File: src/rtl/rd_decoder_8b10b.sv
// 8b/10b receive decoder: 10-bit code group in, byte + K flag out, with
// independent running-disparity tracking and code/disparity error flags.
module rd_decoder_8b10b #(
    parameter int WIDTH  = 10,
    parameter int DWIDTH = 8
) (
    input  logic              clk,
    input  logic              reset,
    input  logic              startin,
    input  logic              pushin,
    input  logic [WIDTH-1:0]  datain,
    output logic              pushout,
    output logic [DWIDTH-1:0] dataout,
    output logic              kout,
    output logic              codeErr,
    output logic              dispErr,
    output logic              RDout
);

    typedef enum logic {RD_NEG = 1'b0, RD_POS = 1'b1} rd_state_t;

    rd_state_t rd_reg, rd_next, rd_in, rd_mid, rd_word;

    logic [5:0] sb6;
    logic [3:0] sb4, sb4_norm;
    logic [4:0] x5;
    logic [2:0] y3;
    logic [2:0] ones6, ones4;
    logic [3:0] ones_total;
    logic       v6, v4, k28, a7, xk7, xa7;
    logic       err6, err4, code_err, k_flag;

    always_comb begin
        sb6 = datain[9:4];
        sb4 = datain[3:0];
        v6  = 1'b1;
        k28 = 1'b0;
        x5  = 5'd0;
        case (sb6)
            6'b100111, 6'b011000: x5 = 5'd0;
            6'b011101, 6'b100010: x5 = 5'd1;
            6'b101101, 6'b010010: x5 = 5'd2;
            6'b110001:            x5 = 5'd3;
            6'b110101, 6'b001010: x5 = 5'd4;
            6'b101001:            x5 = 5'd5;
            6'b011001:            x5 = 5'd6;
            6'b111000, 6'b000111: x5 = 5'd7;
            6'b111001, 6'b000110: x5 = 5'd8;
            6'b100101:            x5 = 5'd9;
            6'b010101:            x5 = 5'd10;
            6'b110100:            x5 = 5'd11;
            6'b001101:            x5 = 5'd12;
            6'b101100:            x5 = 5'd13;
            6'b011100:            x5 = 5'd14;
            6'b010111, 6'b101000: x5 = 5'd15;
            6'b011011, 6'b100100: x5 = 5'd16;
            6'b100011:            x5 = 5'd17;
            6'b010011:            x5 = 5'd18;
            6'b110010:            x5 = 5'd19;
            6'b001011:            x5 = 5'd20;
            6'b101010:            x5 = 5'd21;
            6'b011010:            x5 = 5'd22;
            6'b111010, 6'b000101: x5 = 5'd23;
            6'b110011, 6'b001100: x5 = 5'd24;
            6'b100110:            x5 = 5'd25;
            6'b010110:            x5 = 5'd26;
            6'b110110, 6'b001001: x5 = 5'd27;
            6'b001110:            x5 = 5'd28;
            6'b101110, 6'b010001: x5 = 5'd29;
            6'b011110, 6'b100001: x5 = 5'd30;
            6'b101011, 6'b010100: x5 = 5'd31;
            6'b001111, 6'b110000: begin x5 = 5'd28; k28 = 1'b1; end
            default:              v6 = 1'b0;
        endcase

        // The RD+ form of K28 carries the bit-inverted 4b sub-block.
        sb4_norm = (sb6 == 6'b110000) ? ~sb4 : sb4;
        v4 = 1'b1;
        a7 = 1'b0;
        y3 = 3'd0;
        case (sb4_norm)
            4'b1011, 4'b0100: y3 = 3'd0;
            4'b1001:          y3 = 3'd1;
            4'b0101:          y3 = 3'd2;
            4'b1100, 4'b0011: y3 = 3'd3;
            4'b1101, 4'b0010: y3 = 3'd4;
            4'b1010:          y3 = 3'd5;
            4'b0110:          y3 = 3'd6;
            4'b1110, 4'b0001: y3 = 3'd7;
            4'b0111, 4'b1000: begin y3 = 3'd7; a7 = 1'b1; end
            default:          v4 = 1'b0;
        endcase

        xk7 = (x5 == 5'd23) || (x5 == 5'd27) || (x5 == 5'd29) || (x5 == 5'd30);
        xa7 = (x5 == 5'd17) || (x5 == 5'd18) || (x5 == 5'd20) ||
              (x5 == 5'd11) || (x5 == 5'd13) || (x5 == 5'd14);

        ones6      = 3'($countones(sb6));
        ones4      = 3'($countones(sb4));
        ones_total = {1'b0, ones6} + {1'b0, ones4};

        code_err = !v6 || !v4 ||
                   (ones6 < 3'd2) || (ones6 > 3'd4) ||
                   (ones4 == 3'd0) || (ones4 == 3'd4) ||
                   (ones_total < 4'd4) || (ones_total > 4'd6) ||
                   (a7 && !k28 && !xk7 && !xa7);
        k_flag = k28 || (xk7 && a7);

        rd_in = startin ? RD_NEG : rd_reg;

        err6   = 1'b0;
        rd_mid = rd_in;
        if (ones6 == 3'd4) begin
            err6   = (rd_in == RD_POS);
            rd_mid = RD_POS;
        end else if (ones6 == 3'd2) begin
            err6   = (rd_in == RD_NEG);
            rd_mid = RD_NEG;
        end else if (sb6 == 6'b000111) begin
            err6   = (rd_in == RD_NEG);
            rd_mid = RD_POS;
        end else if (sb6 == 6'b111000) begin
            err6   = (rd_in == RD_POS);
            rd_mid = RD_NEG;
        end

        err4    = 1'b0;
        rd_word = rd_mid;
        if (ones4 == 3'd3) begin
            err4    = (rd_mid == RD_POS);
            rd_word = RD_POS;
        end else if (ones4 == 3'd1) begin
            err4    = (rd_mid == RD_NEG);
            rd_word = RD_NEG;
        end else if (sb4 == 4'b0011) begin
            err4    = (rd_mid == RD_NEG);
            rd_word = RD_POS;
        end else if (sb4 == 4'b1100) begin
            err4    = (rd_mid == RD_POS);
            rd_word = RD_NEG;
        end

        rd_next = rd_in;
        if (pushin && !code_err) begin
            rd_next = rd_word;
        end
    end

    always_ff @(posedge clk or negedge reset) begin
        if (!reset) begin
            rd_reg  <= RD_NEG;
            pushout <= 1'b0;
            dataout <= '0;
            kout    <= 1'b0;
            codeErr <= 1'b0;
            dispErr <= 1'b0;
        end else begin
            rd_reg  <= rd_next;
            pushout <= pushin;
            if (pushin) begin
                dataout <= code_err ? '0 : DWIDTH'({y3, x5});
                kout    <= !code_err && k_flag;
                codeErr <= code_err;
                dispErr <= !code_err && (err6 || err4);
            end
        end
    end

    assign RDout = rd_reg;

endmodule
File: config.mk
export PLATFORM = asap7
export DESIGN_NAME = rd_decoder_8b10b
export DESIGN_NICKNAME = d
export VERILOG_FILES = /design/src/rtl/rd_decoder_8b10b.sv
export SDC_FILE = /design/constraint.sdc
export NUM_CORES = 1
export LEC_CHECK = 0
export CAP_MARGIN = 20
export CELL_PAD_IN_SITES_DETAIL_PLACEMENT = 0
export CELL_PAD_IN_SITES_GLOBAL_PLACEMENT = 2
export CORE_MARGIN = 0.75
export CORE_UTILIZATION = 40
export CORNER = BC
export DETAILED_ROUTE_END_ITERATION = 7
export DONT_BUFFER_PORTS = 1
export PLACE_DENSITY_LB_ADDON = 0.1
export RECOVER_POWER = 50
export SLEW_MARGIN = 20
export SYNTH_ARGS = -nofsm -noshare
export SYNTH_HDL_FRONTEND = slang
export SYNTH_SLANG_ARGS = --single-unit
File: constraint.sdc
# times in ps, capacitances in fF
create_clock -name clk -period 670 [get_ports clk]
set_input_delay 100.5 -clock clk [delete_from_list [all_inputs] [get_ports clk]]
set_output_delay 100.5 -clock clk [all_outputs]
set_load 2 [all_outputs]
==> results.md, run 1 <==
* Status: completed
* Slowest stage delay, CP at 81 ps
* CP most frequent cell: FAx1
* Clk sinks at 13
* DR WL/cell at 1.89 microns
* Clock root cell: BUFx2
* CTS tree: done
* CP Class: primary input to flop
* Yosys warning total at 1
* Tcrit/Tclk final at 0.650
* Worst path slowest cell: FAx1
* Worst hold slack at 38.1 ps
* Core Box Area at 71.0 sq um
* Io pins at 27
* Main synth FF type: DFFASRHQNx1
* Final nets at 265
* Area Growth Syn to Fin at 0.853%
* P_int at 0.0647 mW
* RSZ-0062 raised after global routing: no
* Mapped Area at 29.0 sq um
* H-Tree Level Count at 1
* Setup-failing EPs final at 0
* Post-Route WL at 581 microns
* Die footprint at 100 sq um
* Total gr overflow at 0
* Type of the tightest min-delay check: flop to flop
* Post-synthesis instance total at 255
* Flop pwr share at 0.266
* Flops & latches, synth at 13
* Filler Cell Count at 393
* Maximum vdd ir drop at 0.000879 V
* Clock power frac at 0.156
* Vias in the first global route at 1933
* Setup TNS at 0 ps
* Worst skew pair latency at 30 ps
* Critical path cell sequence: FAx1, FAx1, AND2x2, FAx1, INVx1, OA211x2, INVx1, AO32x1, OA211x2, OA21x2, OAI22x1
* Arrival @ worst endpoint at 452 ps
* Via count at 2204
* Critical path peak fanout at 23
* Routability Congestion at 0.515
* DP HPWL at 431 microns
* Share of cells above drive strength 1 at 0.240
* TritonCTS Buffers at 3
* Netlist cell types at 39
* Leakage power at 15.0 nW
* Crit path required time at 686 ps
* CP top delay family: adder cells
* Buffers & Inverters on Critical Path at 2
* M2 Resource Use GR at 0.184
* Ant diodes at 0
* Worst slew margin at 0.480
* Clock Pin Slew Worst Setup and Hold Paths at 17 ps
* Crit start category: primary input
* DIE HEIGHT at 10.0 microns
* Hold violation count in the final report at 0
* Final worst path period need at 436 ps
* Global-route usage over all layers at 0.0715
* Total chip power at 0.109 mW
* Cts repair resizes at 0
* Max Slew Vio Count at 0
* Power per cell area at 3710 nW/um^2
* Fmax at 2300 MHz
* Antenna Nets Post-Route at 0
* Max_cap viols at 0
* Starting Density at 0.409
* Sw Pwr at 0.0439 mW
* DR iter-0 viols at 90
* Largest net degree at the start of global routing at 31
* Avg Cell Area, Syn at 0.114 sq um
* M3 GRT Util at 0.126
* Switching fraction of total power at 0.404
* Port Buffers at 0
* Maximum clock path buffer count at 2
* Utilization after layout at 0.413
* Sequential area share after synthesis at 0.170
* # hold bufs at CTS at 0
* Setup skew after layout at 0.257 ps
* Die Width at 10.0 microns
* M4 Resource Use GR at 0.0257
* Setup crit end kind: flop
* Detailed Routing Iterations Pass 1 at 4
* Row count at 31
* Power share of the combinational group at 0.577
* Async S/R FF share, synth at 1.00
* Global route hottest layer: M2
* Worst-Margin Slew at 166 ps
* Vias/cell at 7.16
* Setup bufs post-CTS at 0
* Drt drc at 0
* First-pass GRT wire length at 944 microns
==> cells in the mapped netlist, drive strengths merged, types with 2 or more instances <==
cell type	instances	share of area
AND2	7	0.021
AND3	4	0.012
AND4	2	0.0070
AO21	28	0.084
AO22	2	0.0090
AO221	9	0.045
AO32	3	0.012
AOI21	2	0.0080
BUF	25	0.082
DFFASRHQN	13	0.17
FA	4	0.028
INV	33	0.050
MAJ	3	0.014
NAND2	14	0.044
NAND3	2	0.011
NOR2	12	0.036
OA21	15	0.053
OA211	12	0.048
OAI21	9	0.036
OAI22	11	0.055
OR2	6	0.018
OR3	18	0.054
OR4	6	0.021
XNOR2	4	0.022
XOR2	2	0.011
==> sequential cells by signal (all words and copies together) (netlist names) <==
| name | flops |
|---|---|
| codeErr | 1 |
| dataout | 8 |
| kout | 1 |
| dispErr | 1 |
| pushout | 1 |
| RDout | 1 |
==> per-stage QoR <==
step	cells	area [sq um]	worst slack [ps]
after floorplan	267	29.6	230
after global placement	304	29.0	211
after detailed placement	304	29.0	208
after CTS	308	29.3	240
after global routing	308	29.3	221
final	308	29.3	234
==> worst paths after layout <==
kind / from / end / slack, ps / cells past startpoint
setup reg to reg: RDout / dispErr / 483 / 6
min in group asynchronous: reset / dataout[4] / 50 / 0
setup / recovery: datain[5] / dispErr / 234 / 11
hold / removal: kout / kout / 38 / 1
max in group asynchronous: reset / pushout / 608 / 0
hold reg to reg: kout / kout / 38 / 1
==> power groups by stage <==
stage	registers (mW)	logic [mW]	clock network, mW
2_1_floorplan	0.0293	0.0696	0
3_3_place_gp	0.0296	0.0631	0
3_5_place_dp	0.0296	0.0629	0
4_1_cts	0.0290	0.0630	0.0171
5_1_grt	0.0292	0.0661	0.0180
6_report	0.0289	0.0627	0.0170
==> layout make-up <==
class                      count  area (sq um)  area share
multi-input combinational    183          20.2       0.691
sequential                    13          4.93       0.168
tap                           62          1.81      0.0618
inverter                      33          1.46      0.0498
tie                           13         0.569      0.0194
clock buffer                   4         0.292     0.00996
==> worst register-to-register path, stage by stage, from the launching register on <==
cell         delay, ps
DFFASRHQNx1         46
NOR2x1              21
AO21x1              21
AO32x1              29
OA211x2             31
OA21x2              18
OAI22x1             10
==> per-layer routing <==
layer	up-vias	routed length (microns)
M4	13	65
M7	-	0
M1	872	-
M3	117	260
M5	0	10
M2	1202	246
M6	0	0
==> cells in the final DEF, fill, tap and decap left out, types with 6 or more instances in the layout <==
cell	n
OA21x2	15
TIEHIx1	13
NOR2x1	12
OR3x1	18
OA211x2	12
DFFASRHQNx1	13
OAI21x1	9
NAND2x1	13
INVx1	32
AO221x1	9
AND2x2	7
OAI22x1	11
OR2x2	6
AO21x1	28
OR4x1	6
==> logic make-up (layout without fill, tap and decap cells) <==
group | Yosys count | count (layout) | synth area share
simple gates | 73 | 73 | 0.235
xor+xnor | 6 | 6 | 0.0331
compound gates | 97 | 97 | 0.387
flops | 13 | 13 | 0.170
other cells | 1 | 13 | 0.00151
buf+inv | 58 | 37 | 0.132
fa+ha+maj | 7 | 7 | 0.0417
No activity file was read; power rests on OpenSTA's default activity.
==> run 2: changes to the inputs <==
--- a/config.mk
+++ b/config.mk
@@ -5,6 +5,7 @@
 export SDC_FILE = /design/constraint.sdc
 export NUM_CORES = 1
 export LEC_CHECK = 0
+export ABC_AREA = 1
 export CAP_MARGIN = 20
 export CELL_PAD_IN_SITES_DETAIL_PLACEMENT = 0
 export CELL_PAD_IN_SITES_GLOBAL_PLACEMENT = 2
==> constraint.sdc (replaced) <==
# times in ps, capacitances in fF
create_clock -name clk -period 440 [get_ports clk]
set_input_delay 66 -clock clk [delete_from_list [all_inputs] [get_ports clk]]
set_output_delay 66 -clock clk [all_outputs]
set_load 2 [all_outputs]
==> results.md, run 2 <==
* RSZ-0062 raised after global routing: no
* Setup skew after layout at 0.0531 ps (-0.204 ps)
* Total gr overflow at 0 (unchanged)
* Hold violation count in the final report at 0 (unchanged)
* Tcrit/Tclk final at 0.745
* Largest net degree at the start of global routing at 14 (-55%)
* Sequential area share after synthesis at 0.144 (-0.0257)
* Reg-to-reg slack, setup at 276 ps (-207 ps)
* Port Buffers at 0 (unchanged)
* Power per cell area at 5110 nW/um^2 (+38%)
* Worst-Margin Slew at 100 ps (-66.1 ps)
* Post-route setup slack at 112 ps (-122 ps)
* Clock root cell: BUFx2
* Fmax at 3050 MHz
* Leakage power at 21.5 nW (+43%)
* Post-route cell area at 36.1 sq um (+23%)
* H-Tree Level Count at 1 (unchanged)
* Max FFs per register at 8 (unchanged)
* Maximum clock path buffer count at 2 (unchanged)
* Setup-failing EPs final at 0 (unchanged)
* # hold bufs at CTS at 0 (unchanged)
* DR iter-0 viols at 34 (-62%)
* Largest family of logic cells by synthesized area: simple AND/OR/NAND/NOR gates
* Area Growth Syn to Fin at 5.58%
* Most frequent cells in the layout: NAND2x1, NOR2x1, INVx1
* Worst skew pair latency at 30 ps (about the same)
* Global-route usage over all layers at 0.0715 (about the same)
* Detailed Routing Iterations Pass 1 at 2 (-2)
* Max Slew Vio Count at 0 (unchanged)
* Setup TNS at 0 ps (unchanged)
* Core Box Area at 84.8 sq um (+19%)
* XOR/XNOR Fraction of Synth Area at 0.0469 (+0.0137)
* Clock Pin Slew Worst Setup and Hold Paths at 16 ps (about the same)
* Status: completed
* Flops & latches, synth at 13 (unchanged)
* Crit start category: primary input
* DIE HEIGHT at 10.7 microns (+7.3%)
* Die Width at 10.7 microns (+7.3%)
* DP HPWL at 559 microns (+30%)
* DP Area at 35.8 sq um (+24%)
* Crit path required time at 456 ps (-230 ps)
* Clk sinks at 13 (unchanged)
* Mapped Area at 34.2 sq um (+18%)
* First-pass GRT wire length at 1050 microns (+11%)
* CP Class: primary input to flop
* Maximum vdd ir drop at 0.00125 V (+42%)
* Arrival @ worst endpoint at 344 ps (-108 ps)
* Via count at 2374 (+7.7%)
* Count leader, synth: NAND2x1
* Filler Cell Count at 505 (+28%)
* Largest Register: dataout
* Setup crit end kind: flop
* Antenna Nets Post-Route at 0 (unchanged)
* Starting Density at 0.404 (-0.00557)
* M3 wire len at 303 microns (+17%)
* Yosys top cell by area: NAND2x1
* Row count at 34 (+9.7%)
* Io pins at 27 (unchanged)
* Dpl ws at 77.5 ps (-131 ps)
* Routability Congestion at 0.541 (+5.0%)
* Post-synthesis instance total at 312 (+22%)
* Most common cell after layout, fill and taps aside: NAND2x1
* Share of cells above drive strength 1 at 0.153 (-0.0872)
* Synth top area cells: NAND2x1, DFFASRHQNx1, NOR2x1
* TritonCTS Buffers at 3 (unchanged)
* Compound-gate portion of the synthesized area at 0.220 (-0.167)
* Async S/R FF share, synth at 1.00 (unchanged)
* Drt drc at 0 (unchanged)
* Vias/cell at 6.10 (-15%)
* Simple logic cell fraction of the synthesized area at 0.469 (+0.235)
* Max_cap viols at 0 (unchanged)
* Final worst path period need at 328 ps
* Vias in the first global route at 2220 (+15%)
* CTS tree: done
* Worst slew margin at 0.687 (+0.206)
* Cts repair resizes at 0 (unchanged)
* Setup bufs post-CTS at 0 (unchanged)
* DR WL/cell at 1.63 microns (-13%)
* Yosys warning total at 1 (unchanged)
* Type of the tightest min-delay check: primary input to async pin
* Utilization after layout at 0.426 (+0.0135)
* Final nets at 340 (+28%)
* Main synth FF type: DFFASRHQNx1
* Synth top area share at 0.146 (-0.0240)
* Ant diodes at 0 (unchanged)
* Netlist cell types at 32 (-18%)
* DR WL M4 at 37 microns (-43%)
* Post-synthesis adder-cell area fraction at 0.0239 (-0.0178)
* Wl on M2 at 280 microns (+14%)
* Critical path peak fanout at 5 (-78%)
* Avg Cell Area, Syn at 0.110 sq um (-3.7%)
* Die footprint at 115 sq um (+15%)
* Commonest cells post-synth: NAND2x1, NOR2x1, INVx1
* Post-Route WL at 635 microns (+9.3%)
run 2: worst paths after layout:
kind,to,cells after the start,startpoint
setup / recovery,dispErr,12,datain[5]
hold / removal,dataout[0],0,reset
setup reg to reg,RDout,7,RDout
hold reg to reg,codeErr,1,codeErr
max in group asynchronous,kout,0,reset
min in group clk,pushout,0,pushin
run 2: worst max-delay path, stage by stage:
cell	delay (ps)
FAx1	38
FAx1	70
AND2x2	31
FAx1	37
INVx1	12
AND3x1	21
AO21x1	16
AO21x1	17
INVx1	8
NAND2x1	9
AOI21x1	10
OAI21x1	9
run 2: final cells by class:
cell class	count	area (sq um)	area share
clock buffers	4	0.292	0.00807
tie cells	13	0.569	0.0157
inverters	51	2.33	0.0646
flip-flops and latches	13	4.93	0.136
well taps	68	1.98	0.0549
multi-input cells	240	26.0	0.720
run 2: per-stage QoR:
| step | std cells | total power [mW] | hold WS [ps] |
|---|---|---|---|
| 2_1_floorplan | 324 | 0.155 | 38.4 |
| 3_3_place_gp | 385 | 0.160 | 40.3 |
| 3_5_place_dp | 385 | 0.160 | 40.1 |
| 4_1_cts | 389 | 0.186 | 14.6 |
| 5_1_grt | 389 | 0.193 | 12.9 |
| 6_report | 389 | 0.184 | 15.2 |
run 2: power by group:
group | internal (mW) | total [mW] | switching [mW]
Combinational | 0.0415 | 0.115 | 0.0736
Sequential | 0.0408 | 0.0434 | 0.00260
Clock | 0.0121 | 0.0260 | 0.0139
Total | 0.0944 | 0.184 | 0.0901
run 2: cell families (layout without fill, tap and decap cells):
family                     count (synthesis)  after routing
buffers and inverters                     58             55
xor gates and xnor gates                  10             10
DFF                                       13             13
adders and majority gates                  4              4
AOI/OAI and AO/OA                         62             62
other                                      1             13
and+or+nand+nor                          164            164
run 2: metal layers:
metal / GRT usage / share of wire / vias up
M1: - / - / 987
M5: 0.0149 / 0.022 / 0
M6: 0 / 0 / 0
M4: 0.0122 / 0.058 / 13
M3: 0.142 / 0.48 / 64
M7: 0 / 0 / -
M2: 0.176 / 0.44 / 1310
